`src/rtl/display_pkg.sv`:
```
// display_pkg: shared definitions for the hex-display debug mux and its select controller.
//   SELECT_W        - width of the mux view index
//   NUM_DEBUG_VIEWS - number of views the mux decodes
//   mode_e          - select-controller operating mode
//   sel_inc/sel_dec - wrap-around stepping against an arbitrary top value
package display_pkg;

    localparam int unsigned SELECT_W        = 5;
    localparam int unsigned NUM_DEBUG_VIEWS = 20;

    typedef enum logic [1:0] {
        ModeManual,
        ModeDirect,
        ModeAuto
    } mode_e;

    // Wrap compares against the last valid view, not a power of two.
    function automatic logic [SELECT_W-1:0] sel_inc(input logic [SELECT_W-1:0] sel,
                                                    input logic [SELECT_W-1:0] max_sel);
        return (sel == max_sel) ? '0 : sel + 1'b1;
    endfunction

    function automatic logic [SELECT_W-1:0] sel_dec(input logic [SELECT_W-1:0] sel,
                                                    input logic [SELECT_W-1:0] max_sel);
        return (sel == '0) ? max_sel : sel - 1'b1;
    endfunction

endpackage

```
`src/rtl/key_debounce.sv`:
```
// key_debounce: synchronise and debounce one active-low pushbutton.
//   Clock   - system clock
//   Reset_n - asynchronous active-low reset
//   key_n   - raw active-low key, asynchronous to Clock
//   level   - debounced key level (1 = released)
//   press   - one-cycle pulse on a debounced high-to-low transition
module key_debounce #(
    parameter int unsigned DEBOUNCE_CYCLES = 500000
) (
    input  logic Clock,
    input  logic Reset_n,
    input  logic key_n,
    output logic level,
    output logic press
);

    localparam int unsigned CNT_W = (DEBOUNCE_CYCLES > 1) ? $clog2(DEBOUNCE_CYCLES) : 1;
    localparam logic [CNT_W-1:0] CNT_MAX = CNT_W'(DEBOUNCE_CYCLES - 1);

    logic             r_sync1;
    logic             r_sync2;
    logic [CNT_W-1:0] r_cnt;
    logic             r_level;
    logic             r_press;
    logic             r_armed;

    // The synchroniser resets to "held" and presses are only armed once the key has been
    // seen released, so a key held through reset release never produces a press.
    always_ff @(posedge Clock or negedge Reset_n) begin
        if (!Reset_n) begin
            r_sync1 <= 1'b0;
            r_sync2 <= 1'b0;
            r_cnt   <= '0;
            r_level <= 1'b1;
            r_press <= 1'b0;
            r_armed <= 1'b0;
        end else begin
            r_sync1 <= key_n;
            r_sync2 <= r_sync1;
            r_armed <= r_armed | r_sync2;
            r_press <= 1'b0;
            if (r_sync2 == r_level) begin
                r_cnt <= '0;
            end else if (r_cnt == CNT_MAX) begin
                r_cnt   <= '0;
                r_level <= r_sync2;
                // Sample differs from level, so a high level here means a falling edge.
                r_press <= r_level & r_armed;
            end else begin
                r_cnt <= r_cnt + 1'b1;
            end
        end
    end

    assign level = r_level;
    assign press = r_press;

endmodule

```
`src/rtl/display_select_ctrl.sv`:
```
// display_select_ctrl: turns board keys and switches into the debug-mux view select.
//   Clock, Reset_n            - system clock, asynchronous active-low reset
//   Key_Up_n, Key_Down_n      - raw active-low step keys
//   Key_Blank_n               - raw active-low key toggling blanking
//   Sw_Direct, Sw_DirectMode  - direct view value and direct-mode enable
//   Sw_Auto                   - auto-cycle request (only with DISPLAY_AUTOCYCLE_EN)
//   Display_Select            - registered view index
//   Display_Enable            - registered blank control (1 = blank)
//   Select_Changed            - one-cycle pulse when Display_Select changes
// Build option: define DISPLAY_AUTOCYCLE_EN to include the timed auto-cycle mode.
module display_select_ctrl
    import display_pkg::*;
#(
    parameter int unsigned NUM_SELECTS        = NUM_DEBUG_VIEWS,
    parameter int unsigned DEBOUNCE_CYCLES    = 500000,
    parameter int unsigned AUTO_PERIOD_CYCLES = 50000000
) (
    input  logic                Clock,
    input  logic                Reset_n,
    input  logic                Key_Up_n,
    input  logic                Key_Down_n,
    input  logic                Key_Blank_n,
    input  logic [SELECT_W-1:0] Sw_Direct,
    input  logic                Sw_DirectMode,
    input  logic                Sw_Auto,
    output logic [SELECT_W-1:0] Display_Select,
    output logic                Display_Enable,
    output logic                Select_Changed
);

    localparam logic [SELECT_W-1:0] MAX_SEL = SELECT_W'(NUM_SELECTS - 1);

    logic                w_up_press;
    logic                w_down_press;
    logic                w_blank_press;
    logic [2:0]          w_unused_levels;
    logic [SELECT_W-1:0] r_dsync1;
    logic [SELECT_W-1:0] r_dsync2;
    logic                r_msync1;
    logic                r_msync2;
    logic [SELECT_W-1:0] w_clamped;
    logic [SELECT_W-1:0] w_manual_nxt;
    logic [SELECT_W-1:0] w_sel_nxt;
    logic [SELECT_W-1:0] r_sel;
    logic                r_blank;
    logic                r_changed;
    mode_e               w_mode;

    key_debounce #(.DEBOUNCE_CYCLES(DEBOUNCE_CYCLES)) u_key_up (
        .Clock   (Clock),
        .Reset_n (Reset_n),
        .key_n   (Key_Up_n),
        .level   (w_unused_levels[0]),
        .press   (w_up_press)
    );

    key_debounce #(.DEBOUNCE_CYCLES(DEBOUNCE_CYCLES)) u_key_down (
        .Clock   (Clock),
        .Reset_n (Reset_n),
        .key_n   (Key_Down_n),
        .level   (w_unused_levels[1]),
        .press   (w_down_press)
    );

    key_debounce #(.DEBOUNCE_CYCLES(DEBOUNCE_CYCLES)) u_key_blank (
        .Clock   (Clock),
        .Reset_n (Reset_n),
        .key_n   (Key_Blank_n),
        .level   (w_unused_levels[2]),
        .press   (w_blank_press)
    );

`ifdef DISPLAY_AUTOCYCLE_EN
    localparam int unsigned DWELL_W =
        (AUTO_PERIOD_CYCLES > 1) ? $clog2(AUTO_PERIOD_CYCLES) : 1;
    localparam logic [DWELL_W-1:0] DWELL_MAX = DWELL_W'(AUTO_PERIOD_CYCLES - 1);

    logic               r_async1;
    logic               r_async2;
    logic [DWELL_W-1:0] r_dwell;
    logic [DWELL_W-1:0] w_dwell_nxt;
`else
    logic        w_unused_auto;
    logic [31:0] w_unused_period;
    assign w_unused_auto   = Sw_Auto;
    assign w_unused_period = AUTO_PERIOD_CYCLES;
`endif

    // Mode is decoded every cycle from the synchronised switches; direct wins.
    always_comb begin
        w_mode = ModeManual;
        if (r_msync2) begin
            w_mode = ModeDirect;
`ifdef DISPLAY_AUTOCYCLE_EN
        end else if (r_async2) begin
            w_mode = ModeAuto;
`endif
        end
    end

    assign w_clamped = (r_dsync2 > MAX_SEL) ? MAX_SEL : r_dsync2;

    // Simultaneous up and down cancel.
    always_comb begin
        w_manual_nxt = r_sel;
        if (w_up_press && !w_down_press) begin
            w_manual_nxt = sel_inc(r_sel, MAX_SEL);
        end else if (w_down_press && !w_up_press) begin
            w_manual_nxt = sel_dec(r_sel, MAX_SEL);
        end
    end

    always_comb begin
        w_sel_nxt = r_sel;
`ifdef DISPLAY_AUTOCYCLE_EN
        // Dwell stays cleared outside AUTO so each entry starts a full period.
        w_dwell_nxt = '0;
`endif
        case (w_mode)
            ModeDirect: w_sel_nxt = w_clamped;
`ifdef DISPLAY_AUTOCYCLE_EN
            ModeAuto: begin
                if (w_up_press || w_down_press) begin
                    w_sel_nxt = w_manual_nxt;
                end else if (r_dwell == DWELL_MAX) begin
                    w_sel_nxt = sel_inc(r_sel, MAX_SEL);
                end else begin
                    w_dwell_nxt = r_dwell + 1'b1;
                end
            end
`endif
            default: w_sel_nxt = w_manual_nxt;
        endcase
    end

    always_ff @(posedge Clock or negedge Reset_n) begin
        if (!Reset_n) begin
            r_dsync1  <= '0;
            r_dsync2  <= '0;
            r_msync1  <= 1'b0;
            r_msync2  <= 1'b0;
            r_sel     <= '0;
            r_blank   <= 1'b0;
            r_changed <= 1'b0;
`ifdef DISPLAY_AUTOCYCLE_EN
            r_async1  <= 1'b0;
            r_async2  <= 1'b0;
            r_dwell   <= '0;
`endif
        end else begin
            r_dsync1  <= Sw_Direct;
            r_dsync2  <= r_dsync1;
            r_msync1  <= Sw_DirectMode;
            r_msync2  <= r_msync1;
            r_sel     <= w_sel_nxt;
            r_changed <= (w_sel_nxt != r_sel);
            if (w_blank_press) begin
                r_blank <= ~r_blank;
            end
`ifdef DISPLAY_AUTOCYCLE_EN
            r_async1  <= Sw_Auto;
            r_async2  <= r_async1;
            r_dwell   <= w_dwell_nxt;
`endif
        end
    end

    assign Display_Select = r_sel;
    assign Display_Enable = r_blank;
    assign Select_Changed = r_changed;

endmodule

```
`config.mk`:
```
export PLATFORM = ihp-sg13g2
export DESIGN_NAME = display_select_ctrl
export DESIGN_NICKNAME = d
export VERILOG_FILES = /design/src/rtl/display_pkg.sv /design/src/rtl/key_debounce.sv /design/src/rtl/display_select_ctrl.sv
export SDC_FILE = /design/constraint.sdc
export NUM_CORES = 1
export LEC_CHECK = 0
export ABC_AREA = 1
export BUFFER_PORTS_ARGS = -buffer_cell sg13g2_buf_1
export CORE_UTILIZATION = 50
export DETAILED_ROUTE_END_ITERATION = 8
export PLACE_DENSITY_LB_ADDON = 0.12
export SYNTH_ARGS = -nofsm -noshare
export SYNTH_HDL_FRONTEND = slang
export SYNTH_SLANG_ARGS = --single-unit
```
`constraint.sdc`:
```
create_clock -name Clock -period 4 [get_ports Clock]
set_clock_uncertainty 0.15 [all_clocks]
set_input_delay 1.2 -clock Clock [delete_from_list [all_inputs] [get_ports Clock]]
set_output_delay 1.2 -clock Clock [all_outputs]
set_load 0.02 [all_outputs]
```
# ---- Word-level counts from Yosys, hierarchy flattened
# Cells that the tools add are included.
dict set report op_classes {
  eq_ne 9
  muxes 19
  magnitude_cmp 1
  n_addsub 5
  n_reduce_logical 8
  bitwise 10
}
# op count
set ops {}
lappend ops {{$mux 19} 6}
lappend ops {{$add 19x1->19 const B} 3}
lappend ops {{$eq 19x19->1 const B} 3}
lappend ops {{$mux 5} 6}
lappend ops {{$mux 1} 7}
lappend ops {{$reduce_and 2->1} 3}
lappend ops {{$add 5x1->5 const B} 1}
lappend ops {{$eq 5x5->1 const B} 1}
lappend ops {{$gt 5x5->1 const B} 1}
lappend ops {{$logic_not 5->1} 1}
lappend ops {{$ne 5x5->1} 1}
lappend ops {{$sub 5x1->5 const B} 1}
lappend ops {{$not 1->1} 4}
lappend ops {{$and 1x1->1} 3}
lappend ops {{$eq 1x1->1} 3}
lappend ops {{$or 1x1->1} 3}
lappend ops {{$logic_and 1x1->1} 2}
lappend ops {{$logic_not 1->1} 2}
lappend ops {{$eq 1x1->1 const B} 1}
dict set report totals {
  register_bits 91
  out_inout_bits 7
  input_bits 12
}

# ---- Longest topological paths before layout
# Gate-level depths: netlist of the first run.
dict set report logic_depth {
  word_depth 6
  depth_mapped 14
  mapped_depth_nobuf 14
}

# ---- By module
# From an unflattened synthesis of the first run, not the netlist that was laid out.
dict set report hier_totals {
  hier_cells 457
  hier_area_um2 7620.5
}
# mod seq_area_each_um2 area_per_inst_um2 cells_each n_inst
set modules_own_cells {}
lappend modules_own_cells {key_debounce 1175.7 1952.3 113 3}
lappend modules_own_cells {display_select_ctrl 930.8 1763.6 118 1}

# ---- Least setup slack after synthesis of the first run
# Ideal clock, no wire load.
dict set report synth_timing {
  path_type {register -> output}
  startpoint {register r_sel[0], in the netlist Display_Select[0]}
  endpoint {output Display_Select[0]}
  path_stages_with_launch 1
  arrival_ns 0.270
  t_required_ns 2.650
  n_path_buf 0
  path_slack_ns 2.380
  cell_sequence {dfrbpq_1}
}
# item line_no
set synth_lines {}
lappend synth_lines {{start, declared} display_select_ctrl.sv:44} ;# logic [SELECT_W-1:0] r_sel;
lappend synth_lines {{start signal, assigned} display_select_ctrl.sv:155} ;# r_sel <= w_sel_nxt;
lappend synth_lines {{end, declared} display_select_ctrl.sv:26} ;# output logic [SELECT_W-1:0] Display_Select,
# No word-level cell between the ends.

# ---- Worst setup path after layout of the first run
dict set report layout_timing {
  startpoint {register r_sel[0], in the netlist Display_Select[0]}
  endpoint {output Display_Select[0]}
}
# No word-level cell between the ends.

==> results of run 1 <==
[how the worst max path moves through the flow]
stage / start / endpoint / slack (ns) / cells past startpoint
3_5_place_dp: Reset_n / u_key_blank.r_cnt[14] / 1.69 / 4
4_1_cts: Display_Select[0] / Display_Select[0] / 1.87 / 1
2_1_floorplan: Display_Select[0] / Display_Select[0] / 2.38 / 0
6_report: Display_Select[0] / Display_Select[0] / 1.89 / 1
3_3_place_gp: Reset_n / u_key_blank.r_cnt[14] / 1.68 / 4
5_1_grt: Display_Select[0] / Display_Select[0] / 1.82 / 1
[synth_stat cells, types with 3 or more instances]
| library cell | n | area, sq um |
|---|---|---|
| sg13g2_inv_1 | 56 | 305 |
| sg13g2_xnor2_1 | 6 | 87.1 |
| sg13g2_nand3_1 | 10 | 90.7 |
| sg13g2_o21ai_1 | 5 | 45.4 |
| sg13g2_nand2_2 | 11 | 120 |
| sg13g2_nand3b_1 | 3 | 38.1 |
| sg13g2_xor2_1 | 4 | 58.1 |
| sg13g2_nor4_1 | 9 | 98.0 |
| sg13g2_dfrbpq_1 | 91 | 4460 |
| sg13g2_a21oi_1 | 11 | 99.8 |
| sg13g2_nand4_1 | 8 | 87.1 |
| sg13g2_nor2b_1 | 5 | 45.4 |
| sg13g2_buf_1 | 3 | 21.8 |
| sg13g2_nand2b_1 | 7 | 63.5 |
| sg13g2_nand2_1 | 28 | 203 |
| sg13g2_nor2_2 | 3 | 32.7 |
| sg13g2_nor3_2 | 8 | 131 |
| sg13g2_nor3_1 | 52 | 472 |
| sg13g2_a22oi_1 | 3 | 32.5 |
| sg13g2_nor2_1 | 77 | 559 |
| sg13g2_nor2b_2 | 11 | 140 |
[registers in the layout (all words and copies together) (netlist names), 5 cells and up]
register           count
u_key_down.r_cnt      19
r_dsync1               5
Display_Select         5
u_key_up.r_cnt        19
u_key_blank.r_cnt     19
r_dsync2               5
[per-stage QoR]
stage                     setup slack (ns)  std cells  area, sq um  total power [mW]  hold WS [ns]
after CTS                             1.87        468         7910              1.83        0.0389
after global placement                1.68        446         7490              1.31        0.0348
after global routing                  1.82        468         7910              1.88        0.0442
after detailed placement              1.69        446         7490              1.31        0.0342
final                                 1.89        468         7910              1.82        0.0394
after floorplan                       2.38        415         7260              1.29        0.0336
[power groups by stage]
stage	Sequential, mW	Clock [mW]	Combinational [mW]
after floorplan	1.26	0	0.0250
after global placement	1.26	0	0.0523
after detailed placement	1.26	0	0.0529
after CTS	1.25	0.534	0.0531
after global routing	1.25	0.572	0.0589
final	1.25	0.519	0.0518
[routing by layer]
metal	global-route usage	vias up	part of all wire
Metal1	-	1526	-
Metal2	0.135	1147	0.56
Metal3	0.0895	22	0.43
Metal4	0	0	0.0075
Metal5	0	-	0
[cells by family (layout without fill, tap and decap cells)]
family,after synthesis,in the layout
flip-flops,91,91
AND/OR/NAND/NOR,235,235
XOR/XNOR,10,10
multiplexers,1,1
AO/OA/AOI/OAI,19,19
buffers and inverters,59,112
[cell type report]
type / instances / area (sq um) / share of cell area
clock buffers: 17 / 392 / 0.0496
clock inverters: 5 / 27.2 / 0.00344
inverters: 56 / 305 / 0.0385
multi-input cells: 265 / 2480 / 0.313
flip-flops and latches: 91 / 4460 / 0.564
repair buffers: 34 / 249 / 0.0314
==> results_tabular.tex, run 1 <==
\begin{tabular}{lr}
\hline
Metric & Value \\
\hline
\multicolumn{2}{l}{\textbf{Min path}} \\
\quad Hold Crit Endpoint & r\_dsync2[0] \\
\quad Hold crit path type & register to register \\
\quad Hold path depth & 0 \\
\quad Hold Startpoint & r\_dsync1[0] \\
\multicolumn{2}{l}{\textbf{Pwr}} \\
\quad Register share of total power & 0.686 \\
\quad Part of the power in the clock network & 0.286 \\
\quad Internal power & 1.56 mW \\
\quad Switching Power & 258 uW \\
\quad Share of total power in combinational logic & 0.028 \\
\quad Leakage power summed over all cells & 418 nW \\
\quad Switching Fraction & 0.142 \\
\quad Power density cells & 230 nW/um\^{}2 \\
\quad Max IR drop VDD & 4.84 mV \\
\multicolumn{2}{l}{\textbf{Worst setup path}} \\
\quad Chain of cells forming the critical path & buf\_1 \\
\quad Endpoint of the lowest-slack register-to-register path & u\_key\_blank.r\_cnt[17] \\
\quad Worst path required time & 2.65 ns \\
\quad CP Launch Type & register \\
\quad Reg-to-reg startpoint & u\_key\_blank.r\_cnt[0] \\
\quad Critical Path Sink Type & output pin \\
\quad Reg2reg path depth & 14 \\
\quad Standard cell with the maximum stage delay on the critical path & sg13g2\_dfrbpq\_1 \\
\quad Data arrival time of the worst path & 0.76 ns \\
\quad Family with the most delay on the worst path & flip-flops \\
\quad Crit path largest cell delay & 0.27 ns \\
\quad Setup CP Type & register to output pin \\
\quad Worst-path maximum fanout & 8 \\
\quad Setup slack, reg-to-reg & 2.14 ns \\
\quad Buffers plus inverters on the worst setup path & 1 \\
\multicolumn{2}{l}{\textbf{STA}} \\
\quad Rel. slew slack & 0.877 \\
\quad Setup TNS after final layout & 0 ns \\
\quad Fin crit share & 0.526 \\
\quad Max-fanout violation count & 1 \\
\quad Maximum clock frequency & 475 MHz \\
\quad Setup repair after global routing missed its margin & false \\
\quad Finish-stage setup viols & 0 \\
\quad Max-slew violations & 0 \\
\quad Final Hold Vio Count & 0 \\
\quad Crit path time final & 2.11 ns \\
\quad Transition time at the pin with the least slew margin & 0.308 ns \\
\multicolumn{2}{l}{\textbf{Clock tree}} \\
\quad Clock Tree Buf Depth & 2 \\
\quad Clock latency on the worst-skew pair & 0.33 ns \\
\quad Buffers inserted during post-CTS setup optimization & 0 \\
\quad Clk slew on worst S/H paths & 0.04 ns \\
\quad Clock root cell & sg13g2\_buf\_4 \\
\quad Clock sinks & 91 \\
\quad TritonCTS clock tree & built \\
\quad Post-cts gate resize count & 0 \\
\quad Count of hold buffers inserted by post-cts repair & 0 \\
\quad TritonCTS Buffers & 17 \\
\quad H-tree lvl count & 4 \\
\multicolumn{2}{l}{\textbf{Routing}} \\
\quad Vias per inst & 5.76 \\
\quad WL final & 9090 um \\
\quad Metal2 wire length & 5080 um \\
\quad Routed wirelength normalized by instance count & 19.4 um \\
\quad Metal3 wirelength from detailed routing & 3940 um \\
\quad Number of design rule violations left after detail routing & 0 \\
\quad Routed length on Metal4 & 68 um \\
\quad Detailed-router iteration count before antenna repair & 4 \\
\quad Via Count & 2695 \\
\quad Number of nets with antenna violations after routing & 0 \\
\quad Number of DRC markers in iteration 0 & 127 \\
\multicolumn{2}{l}{\textbf{Global routing}} \\
\quad Number of global-route vias before repair & 2861 \\
\quad Number of antenna violations at the first check in global routing & 0 \\
\quad First-pass GRT wire length & 15600 um \\
\quad Total Routing Usage GR & 0.0549 \\
\quad Total congestion overflow after global routing & 0 \\
\quad Largest net degree at the start of global routing & 17 \\
\multicolumn{2}{l}{\textbf{Floorplanning}} \\
\quad Top-level I/O count & 19 \\
\quad Tap cell instance count & 0 \\
\quad Placement row count & 31 \\
\quad Floorplan die height & 156 um \\
\quad Area of the placeable core & 14100 sq um \\
\quad Die Width & 156 um \\
\quad Total die area & 24200 sq um \\
\quad Effective utilization at floorplan & 0.516 \\
\multicolumn{2}{l}{\textbf{Layout}} \\
\quad Area grow syn2layout & 8.90\% \\
\quad Fraction of layout instances using a drive strength above 1 & 0.113 \\
\quad FILL cells & 769 \\
\quad Most common cell after layout, fill and taps aside & sg13g2\_dfrbpq\_1 \\
\quad Antenna fix cells & 0 \\
\quad Final nets & 477 \\
\quad Commonest cells after routing, fill and taps aside & sg13g2\_dfrbpq\_1, sg13g2\_nor2\_1, sg13g2\_inv\_1 \\
\quad Finished Core Util & 0.562 \\
\multicolumn{2}{l}{\textbf{Logic synthesis}} \\
\quad Number of register bits inferred by synthesis & 91 \\
\quad Xor/xnor cell area share of the yosys netlist & 0.0200 \\
\quad Cells after synthesis & 415 \\
\quad Cell area after technology mapping & 7260 sq um \\
\quad Post-synthesis net count & 427 \\
\quad Fraction of the mapped netlist area in compound gates & 0.0245 \\
\quad Combinational family with the most area after synthesis & simple AND/OR/NAND/NOR gates \\
\quad Mux contribution to synthesized area & 0.00250 \\
\quad Register area share after synthesis & 0.614 \\
\quad Post-Syn Area per Cell & 17.5 sq um \\
\quad Synthesis warning total & 1 \\
\quad Number of distinct library cells after synthesis & 24 \\
\quad Simple-gate share of the synthesized area & 0.294 \\
\quad Primary flip-flop cell chosen by synthesis mapping & sg13g2\_dfrbpq\_1 \\
\multicolumn{2}{l}{\textbf{Status}} \\
\quad Violated checks & fanout limit \\
\quad Status & complete, but fails checks \\
\multicolumn{2}{l}{\textbf{Placement}} \\
\quad IO buf count & 17 \\
\quad Final weighted congestion in routability-driven placement & 0.464 \\
\quad DP HPWL & 6820 um \\
\multicolumn{2}{l}{\textbf{Job}} \\
\quad Max cap viols & 0 \\
\hline
\end{tabular}
(Power assumes the default switching activity.)
==> run 2, diff against run 1 <==
==> constraint.sdc (replaced) <==
create_clock -name Clock -period 1.7 [get_ports Clock]
set_clock_uncertainty 0.15 [all_clocks]
set_input_delay 0.51 -clock Clock [delete_from_list [all_inputs] [get_ports Clock]]
set_output_delay 0.51 -clock Clock [all_outputs]
set_load 0.02 [all_outputs]
==> results_tabular.tex, run 2 (synthesized netlist as in run 1, its figures left out) <==
\begin{tabular}{lr}
\hline
Metric & Value \\
\hline
\multicolumn{2}{l}{\textbf{Status}} \\
\quad Status & complete, but fails checks \\
\quad Violated checks & fanout limit \\
\multicolumn{2}{l}{\textbf{Layout}} \\
\quad Final nets & 511 \\
\quad Multi-input logic area & 2500 sq um \\
\quad Area grow syn2layout & 13.6\% \\
\quad Antenna fix cells & 0 \\
\quad Commonest cells after routing, fill and taps aside & sg13g2\_dfrbpq\_1, sg13g2\_nor2\_1, sg13g2\_inv\_1 \\
\quad Fraction of layout instances using a drive strength above 1 & 0.143 \\
\quad FILL cells & 741 \\
\quad Most common cell after layout, fill and taps aside & sg13g2\_dfrbpq\_1 \\
\quad Final cell area excluding filler cells & 8250 sq um \\
\quad Sequential cell area & 4470 sq um \\
\quad Regs by FF count & u\_key\_blank.r\_cnt (19), u\_key\_down.r\_cnt (19), u\_key\_up.r\_cnt (19) \\
\multicolumn{2}{l}{\textbf{Clock tree}} \\
\quad Clock sinks & 91 \\
\quad Clk slew on worst S/H paths & 0.03 ns \\
\quad Clock root cell & sg13g2\_buf\_4 \\
\quad H-tree lvl count & 4 \\
\quad TritonCTS Buffers & 17 \\
\quad TritonCTS clock tree & built \\
\quad Clock latency on the worst-skew pair & 0.33 ns \\
\quad Clock Tree Buf Depth & 2 \\
\multicolumn{2}{l}{\textbf{STA}} \\
\quad Rel. slew slack & 0.896 \\
\quad Finish-stage setup viols & 0 \\
\quad Setup TNS after final layout & 0 ns \\
\quad Fin crit share & 0.947 \\
\quad Final Hold Vio Count & 0 \\
\quad Hold WS & 0.0431 ns \\
\quad Transition time at the pin with the least slew margin & 0.262 ns \\
\quad Max-fanout violation count & 1 \\
\quad Maximum clock frequency & 621 MHz \\
\quad Max-slew violations & 0 \\
\quad Crit path time final & 1.61 ns \\
\quad Final WS setup & 0.0905 ns \\
\quad Setup repair after global routing missed its margin & true \\
\multicolumn{2}{l}{\textbf{Worst setup path}} \\
\quad Data arrival time of the worst path & 1.66 ns \\
\quad Worst path required time & 1.75 ns \\
\quad Critical Path Sink Type & register \\
\quad Crit path largest cell delay & 0.19 ns \\
\quad CP Launch Type & register \\
\quad Standard cell with the maximum stage delay on the critical path & sg13g2\_dfrbpq\_2 \\
\quad Worst-path maximum fanout & 4 \\
\quad Setup CP Type & register to register \\
\quad Chain of cells forming the critical path & nand2\_2 -> nor2b\_2 -> nand2\_2 -> nor2b\_2 -> nand2\_2 -> nor2b\_2 -> nand2\_2 -> nor2b\_2 -> nand4\_1 -> buf\_4 -> nor4\_2 -> buf\_1 -> nor2\_2 -> nor3\_2 \\
\multicolumn{2}{l}{\textbf{Routing}} \\
\quad Number of DRC markers in iteration 0 & 135 \\
\quad Detailed-router iteration count before antenna repair & 4 \\
\quad Number of nets with antenna violations after routing & 0 \\
\quad Vias per inst & 5.63 \\
\quad Via Count & 2826 \\
\quad WL final & 9470 um \\
\quad Routed wirelength normalized by instance count & 18.9 um \\
\quad Number of design rule violations left after detail routing & 0 \\
\multicolumn{2}{l}{\textbf{Global routing}} \\
\quad Total congestion overflow after global routing & 0 \\
\quad Number of antenna violations at the first check in global routing & 0 \\
\quad Largest net degree at the start of global routing & 17 \\
\quad Number of global-route vias before repair & 2923 \\
\quad Total Routing Usage GR & 0.0577 \\
\quad First-pass GRT wire length & 16500 um \\
\multicolumn{2}{l}{\textbf{Floorplanning}} \\
\quad Effective utilization at floorplan & 0.516 \\
\quad Top-level I/O count & 19 \\
\quad Floorplan die height & 156 um \\
\quad Total die area & 24200 sq um \\
\quad Die Width & 156 um \\
\quad Area of the placeable core & 14100 sq um \\
\quad Tap cell instance count & 0 \\
\quad Placement row count & 31 \\
\multicolumn{2}{l}{\textbf{Placement}} \\
\quad DP HPWL & 6870 um \\
\quad Worst slack at placement & 0.0634 ns \\
\quad Total cell area at the placement stage & 7680 sq um \\
\quad IO buf count & 17 \\
\quad Final weighted congestion in routability-driven placement & 0.465 \\
\multicolumn{2}{l}{\textbf{Pwr}} \\
\quad Leakage power summed over all cells & 403 nW \\
\quad Power density cells & 522 nW/um\^{}2 \\
\quad Max IR drop VDD & 8.96 mV \\
\multicolumn{2}{l}{\textbf{Job}} \\
\quad Max cap viols & 0 \\
\multicolumn{2}{l}{\textbf{Min path}} \\
\quad Hold crit path type & register to register \\
\hline
\end{tabular}
==> run 2: critical path, delay by kind of cell, from the launching register on <==
family	cells	cell delay, ns
flip-flops	1	0.19
AND/OR/NAND/NOR	12	0.91
buffers and inverters	2	0.24
==> run 2: area by class of cell <==
type	count	area share
clock buffers	17	0.0475
multi-input cells	265	0.303
inverters	56	0.0370
repair buffers	68	0.0678
clock inverters	5	0.00330
flip-flops and latches	91	0.541
==> run 2: what timing repair did <==
| action | CTS | global route |
|---|---|---|
| endpoints found under the setup margin | 0 | 10 |
| hold buffers | 0 | 0 |
| gates resized for setup | 0 | 10 |
| setup buffers | 0 | 16 |
==> run 2: layer usage <==
layer / track usage / up-vias / wire length (um)
Metal1: - / 1596 / -
Metal2: 0.147 / 1207 / 5330
Metal3: 0.0902 / 23 / 4050
Metal4: 0 / 0 / 90
Metal5: 0 / - / 0
==> run 2: final timing paths <==
check                             startpoint              endpoint  slack, ns  cells past startpoint
hold reg to reg                     r_msync1              r_msync2       0.04                      0
min in group asynchronous            Reset_n  u_key_down.r_cnt[15]       0.33                      1
setup / recovery           u_key_up.r_cnt[1]    u_key_up.r_cnt[15]       0.09                     14
max in group asynchronous            Reset_n     Display_Select[0]       0.68                      3
hold / removal                      r_msync1              r_msync2       0.04                      0
setup reg to reg           u_key_up.r_cnt[1]    u_key_up.r_cnt[15]       0.09                     14
==> run 2: through the flow <==
stage | total power [mW] | cells | util
after detailed placement | 3.10 | 464 | 0.546
after floorplan | 3.03 | 415 | -
after CTS | 4.33 | 486 | 0.576
after global placement | 3.09 | 464 | 0.546
final | 4.30 | 502 | 0.586
after global routing | 4.44 | 502 | 0.586
==> run 2: where the power goes <==
| group | internal [mW] | total, mW | switching, mW |
|---|---|---|---|
| logic | 0.0504 | 0.133 | 0.0822 |
| registers | 2.91 | 2.94 | 0.0238 |
| clock network | 0.718 | 1.23 | 0.512 |
| total | 3.68 | 4.30 | 0.618 |
==> run 3, diff against run 2 <==
--- a/config.mk
+++ b/config.mk
@@ -9,7 +9,7 @@
 export BUFFER_PORTS_ARGS = -buffer_cell sg13g2_buf_1
 export CORE_UTILIZATION = 50
 export DETAILED_ROUTE_END_ITERATION = 8
-export PLACE_DENSITY_LB_ADDON = 0.12
+export PLACE_DENSITY_LB_ADDON = 0.1
 export SYNTH_ARGS = -nofsm -noshare
 export SYNTH_HDL_FRONTEND = slang
 export SYNTH_SLANG_ARGS = --single-unit
==> results_tabular.tex, run 3 (synthesized netlist as in run 1, its figures left out) <==
\begin{tabular}{lr}
\hline
Metric & Value \\
\hline
\multicolumn{2}{l}{\textbf{Layout}} \\
\quad Fin cells & 503 \\
\quad Most common cell after layout, fill and taps aside & sg13g2\_dfrbpq\_1 \\
\quad Area grow syn2layout & 13.4\% \\
\quad Multi-input logic area & 2500 sq um \\
\quad FILL cells & 740 \\
\quad Antenna fix cells & 0 \\
\quad Final nets & 512 \\
\quad Commonest cells after routing, fill and taps aside & sg13g2\_dfrbpq\_1, sg13g2\_nor2\_1, sg13g2\_buf\_1 \\
\quad Fraction of layout instances using a drive strength above 1 & 0.135 \\
\quad Regs by FF count & u\_key\_blank.r\_cnt (19), u\_key\_down.r\_cnt (19), u\_key\_up.r\_cnt (19) \\
\quad Sequential cell area & 4470 sq um \\
\multicolumn{2}{l}{\textbf{Worst setup path}} \\
\quad Worst path required time & 1.76 ns \\
\quad Setup slack, reg-to-reg & 0.09 ns \\
\quad Worst-path maximum fanout & 4 \\
\quad Standard cell with the maximum stage delay on the critical path & sg13g2\_nor4\_2 \\
\quad Endpoint of the lowest-slack register-to-register path & u\_key\_blank.r\_cnt[18] \\
\quad Reg2reg path depth & 13 \\
\quad Buffers plus inverters on the worst setup path & 1 \\
\quad Crit path largest cell delay & 0.20 ns \\
\quad Critical Path Sink Type & register \\
\quad Reg-to-reg startpoint & u\_key\_blank.r\_cnt[0] \\
\quad Chain of cells forming the critical path & nand2\_2 -> nor2b\_2 -> nand2\_2 -> nor2b\_2 -> nand2\_2 -> nor2b\_2 -> nand2\_2 -> nor2b\_2 -> nand4\_1 -> buf\_2 -> nor4\_2 -> nand3\_1 -> a21oi\_1 \\
\quad Setup CP Type & register to register \\
\quad Data arrival time of the worst path & 1.67 ns \\
\quad Family with the most delay on the worst path & simple AND/OR/NAND/NOR gates \\
\quad CP Launch Type & register \\
\multicolumn{2}{l}{\textbf{STA}} \\
\quad Fin crit share & 0.949 \\
\quad Setup repair after global routing missed its margin & true \\
\quad Final Hold Vio Count & 0 \\
\quad Final WS setup & 0.0860 ns \\
\quad Maximum clock frequency & 620 MHz \\
\quad Crit path time final & 1.61 ns \\
\quad Hold WS & 0.0406 ns \\
\quad Transition time at the pin with the least slew margin & 0.284 ns \\
\quad Max-slew violations & 0 \\
\quad Max-fanout violation count & 1 \\
\quad Finish-stage setup viols & 0 \\
\quad Rel. slew slack & 0.887 \\
\multicolumn{2}{l}{\textbf{Global routing}} \\
\quad Total congestion overflow after global routing & 0 \\
\quad Number of antenna violations at the first check in global routing & 0 \\
\quad Total Routing Usage GR & 0.0565 \\
\quad First-pass GRT wire length & 16000 um \\
\quad Largest net degree at the start of global routing & 17 \\
\quad Number of global-route vias before repair & 2929 \\
\multicolumn{2}{l}{\textbf{Floorplanning}} \\
\quad Die Width & 156 um \\
\quad Floorplan die height & 156 um \\
\quad Effective utilization at floorplan & 0.516 \\
\quad Area of the placeable core & 14100 sq um \\
\quad Placement row count & 31 \\
\quad Tap cell instance count & 0 \\
\quad Top-level I/O count & 19 \\
\quad Total die area & 24200 sq um \\
\multicolumn{2}{l}{\textbf{Placement}} \\
\quad Worst slack at placement & 0.0758 ns \\
\quad Total placed cells including tap cells & 463 \\
\quad IO buf count & 17 \\
\quad Final weighted congestion in routability-driven placement & 0.463 \\
\quad DP HPWL & 6920 um \\
\multicolumn{2}{l}{\textbf{Routing}} \\
\quad Metal3 wirelength from detailed routing & 3990 um \\
\quad Vias per inst & 5.66 \\
\quad Detailed-router iteration count before antenna repair & 4 \\
\quad Number of nets with antenna violations after routing & 0 \\
\quad Routed wirelength normalized by instance count & 19.0 um \\
\quad Routed length on Metal4 & 72 um \\
\quad Metal2 wire length & 5470 um \\
\quad WL final & 9540 um \\
\quad Number of DRC markers in iteration 0 & 132 \\
\quad Via Count & 2845 \\
\quad Number of design rule violations left after detail routing & 0 \\
\multicolumn{2}{l}{\textbf{Pwr}} \\
\quad Leakage power summed over all cells & 402 nW \\
\quad Power density cells & 522 nW/um\^{}2 \\
\quad Max IR drop VDD & 8.77 mV \\
\quad Overall power & 4.30 mW \\
\multicolumn{2}{l}{\textbf{Clock tree}} \\
\quad H-tree lvl count & 4 \\
\quad TritonCTS clock tree & built \\
\quad Clock Tree Buf Depth & 2 \\
\quad Clk slew on worst S/H paths & 0.04 ns \\
\quad Clock root cell & sg13g2\_buf\_4 \\
\quad Clock sinks & 91 \\
\quad Clock latency on the worst-skew pair & 0.33 ns \\
\quad TritonCTS Buffers & 17 \\
\multicolumn{2}{l}{\textbf{Min path}} \\
\quad Hold crit path type & register to register \\
\quad Hold Crit Endpoint & r\_msync2 \\
\quad Hold Startpoint & r\_msync1 \\
\quad Hold path depth & 0 \\
\multicolumn{2}{l}{\textbf{Status}} \\
\quad Status & complete, but fails checks \\
\quad Violated checks & fanout limit \\
\multicolumn{2}{l}{\textbf{Job}} \\
\quad Max cap viols & 0 \\
\hline
\end{tabular}
## run 3: cell types whose count changed in the layout (fill, tap and decap cells not counted), sizes merged
cell	before	now
buf	85	86
## run 3: stage by stage
| stage | setup TNS [ns] | utilization | instance area [sq um] |
|---|---|---|---|
| 4_1_cts | 0 | 0.574 | 8070 |
| 2_1_floorplan | 0 | - | 7260 |
| 3_5_place_dp | 0 | 0.544 | 7650 |
| 6_report | 0 | 0.586 | 8240 |
| 5_1_grt | -0.367 | 0.586 | 8240 |
| 3_3_place_gp | 0 | 0.544 | 7650 |
## run 3: worst reg2reg max path, stage delays in order, from the launching register on
cell and delay, ns:
sg13g2_dfrbpq_2 0.19, sg13g2_nand2_2 0.05, sg13g2_nor2b_2 0.08, sg13g2_nand2_2 0.06
sg13g2_nor2b_2 0.07, sg13g2_nand2_2 0.06, sg13g2_nor2b_2 0.07, sg13g2_nand2_2 0.06
sg13g2_nor2b_2 0.06, sg13g2_nand4_1 0.09, sg13g2_buf_2 0.11, sg13g2_nor4_2 0.20
sg13g2_nand3_1 0.12, sg13g2_a21oi_1 0.09
## run 3: layer usage
layer,vias up,track usage,part of all wire
Metal5,-,0,0
Metal4,0,0,0.0076
Metal3,28,0.0897,0.42
Metal2,1214,0.142,0.57
Metal1,1603,-,-
## run 3: worst max path at each step
stage | from | endpoint | slack (ns) | depth (start not counted)
2_1_floorplan | u_key_blank.r_cnt[0] | u_key_blank.r_cnt[17] | 0.1 | 14
4_1_cts | u_key_blank.r_cnt[0] | u_key_blank.r_cnt[18] | 0.05 | 13
6_report | u_key_blank.r_cnt[0] | u_key_blank.r_cnt[18] | 0.09 | 13
3_5_place_dp | u_key_down.r_cnt[0] | u_key_down.r_cnt[18] | 0.08 | 9
5_1_grt | u_key_blank.r_cnt[0] | u_key_blank.r_cnt[18] | -0.07 | 13
3_3_place_gp | u_key_blank.r_cnt[0] | u_key_blank.r_cnt[18] | 0.1 | 14
## run 3: cell type report
cell class,count,area share
flip-flops and latches,91,0.543
multi-input cells,265,0.303
repair buffers,69,0.0661
clock buffers,17,0.0476
inverters,56,0.0372
clock inverters,5,0.00330
## run 3: timing repair
item	4_1_cts	5_1_grt
setup endpoints to repair	0	15
hold buffers	0	0
setup buffers	0	18
resized for setup	0	12
## run 3: power breakdown
part / switching [mW] / internal (mW)
Sequential: 0.0225 / 2.92
Clock: 0.510 / 0.718
Combinational: 0.0844 / 0.0495
Total: 0.617 / 3.68
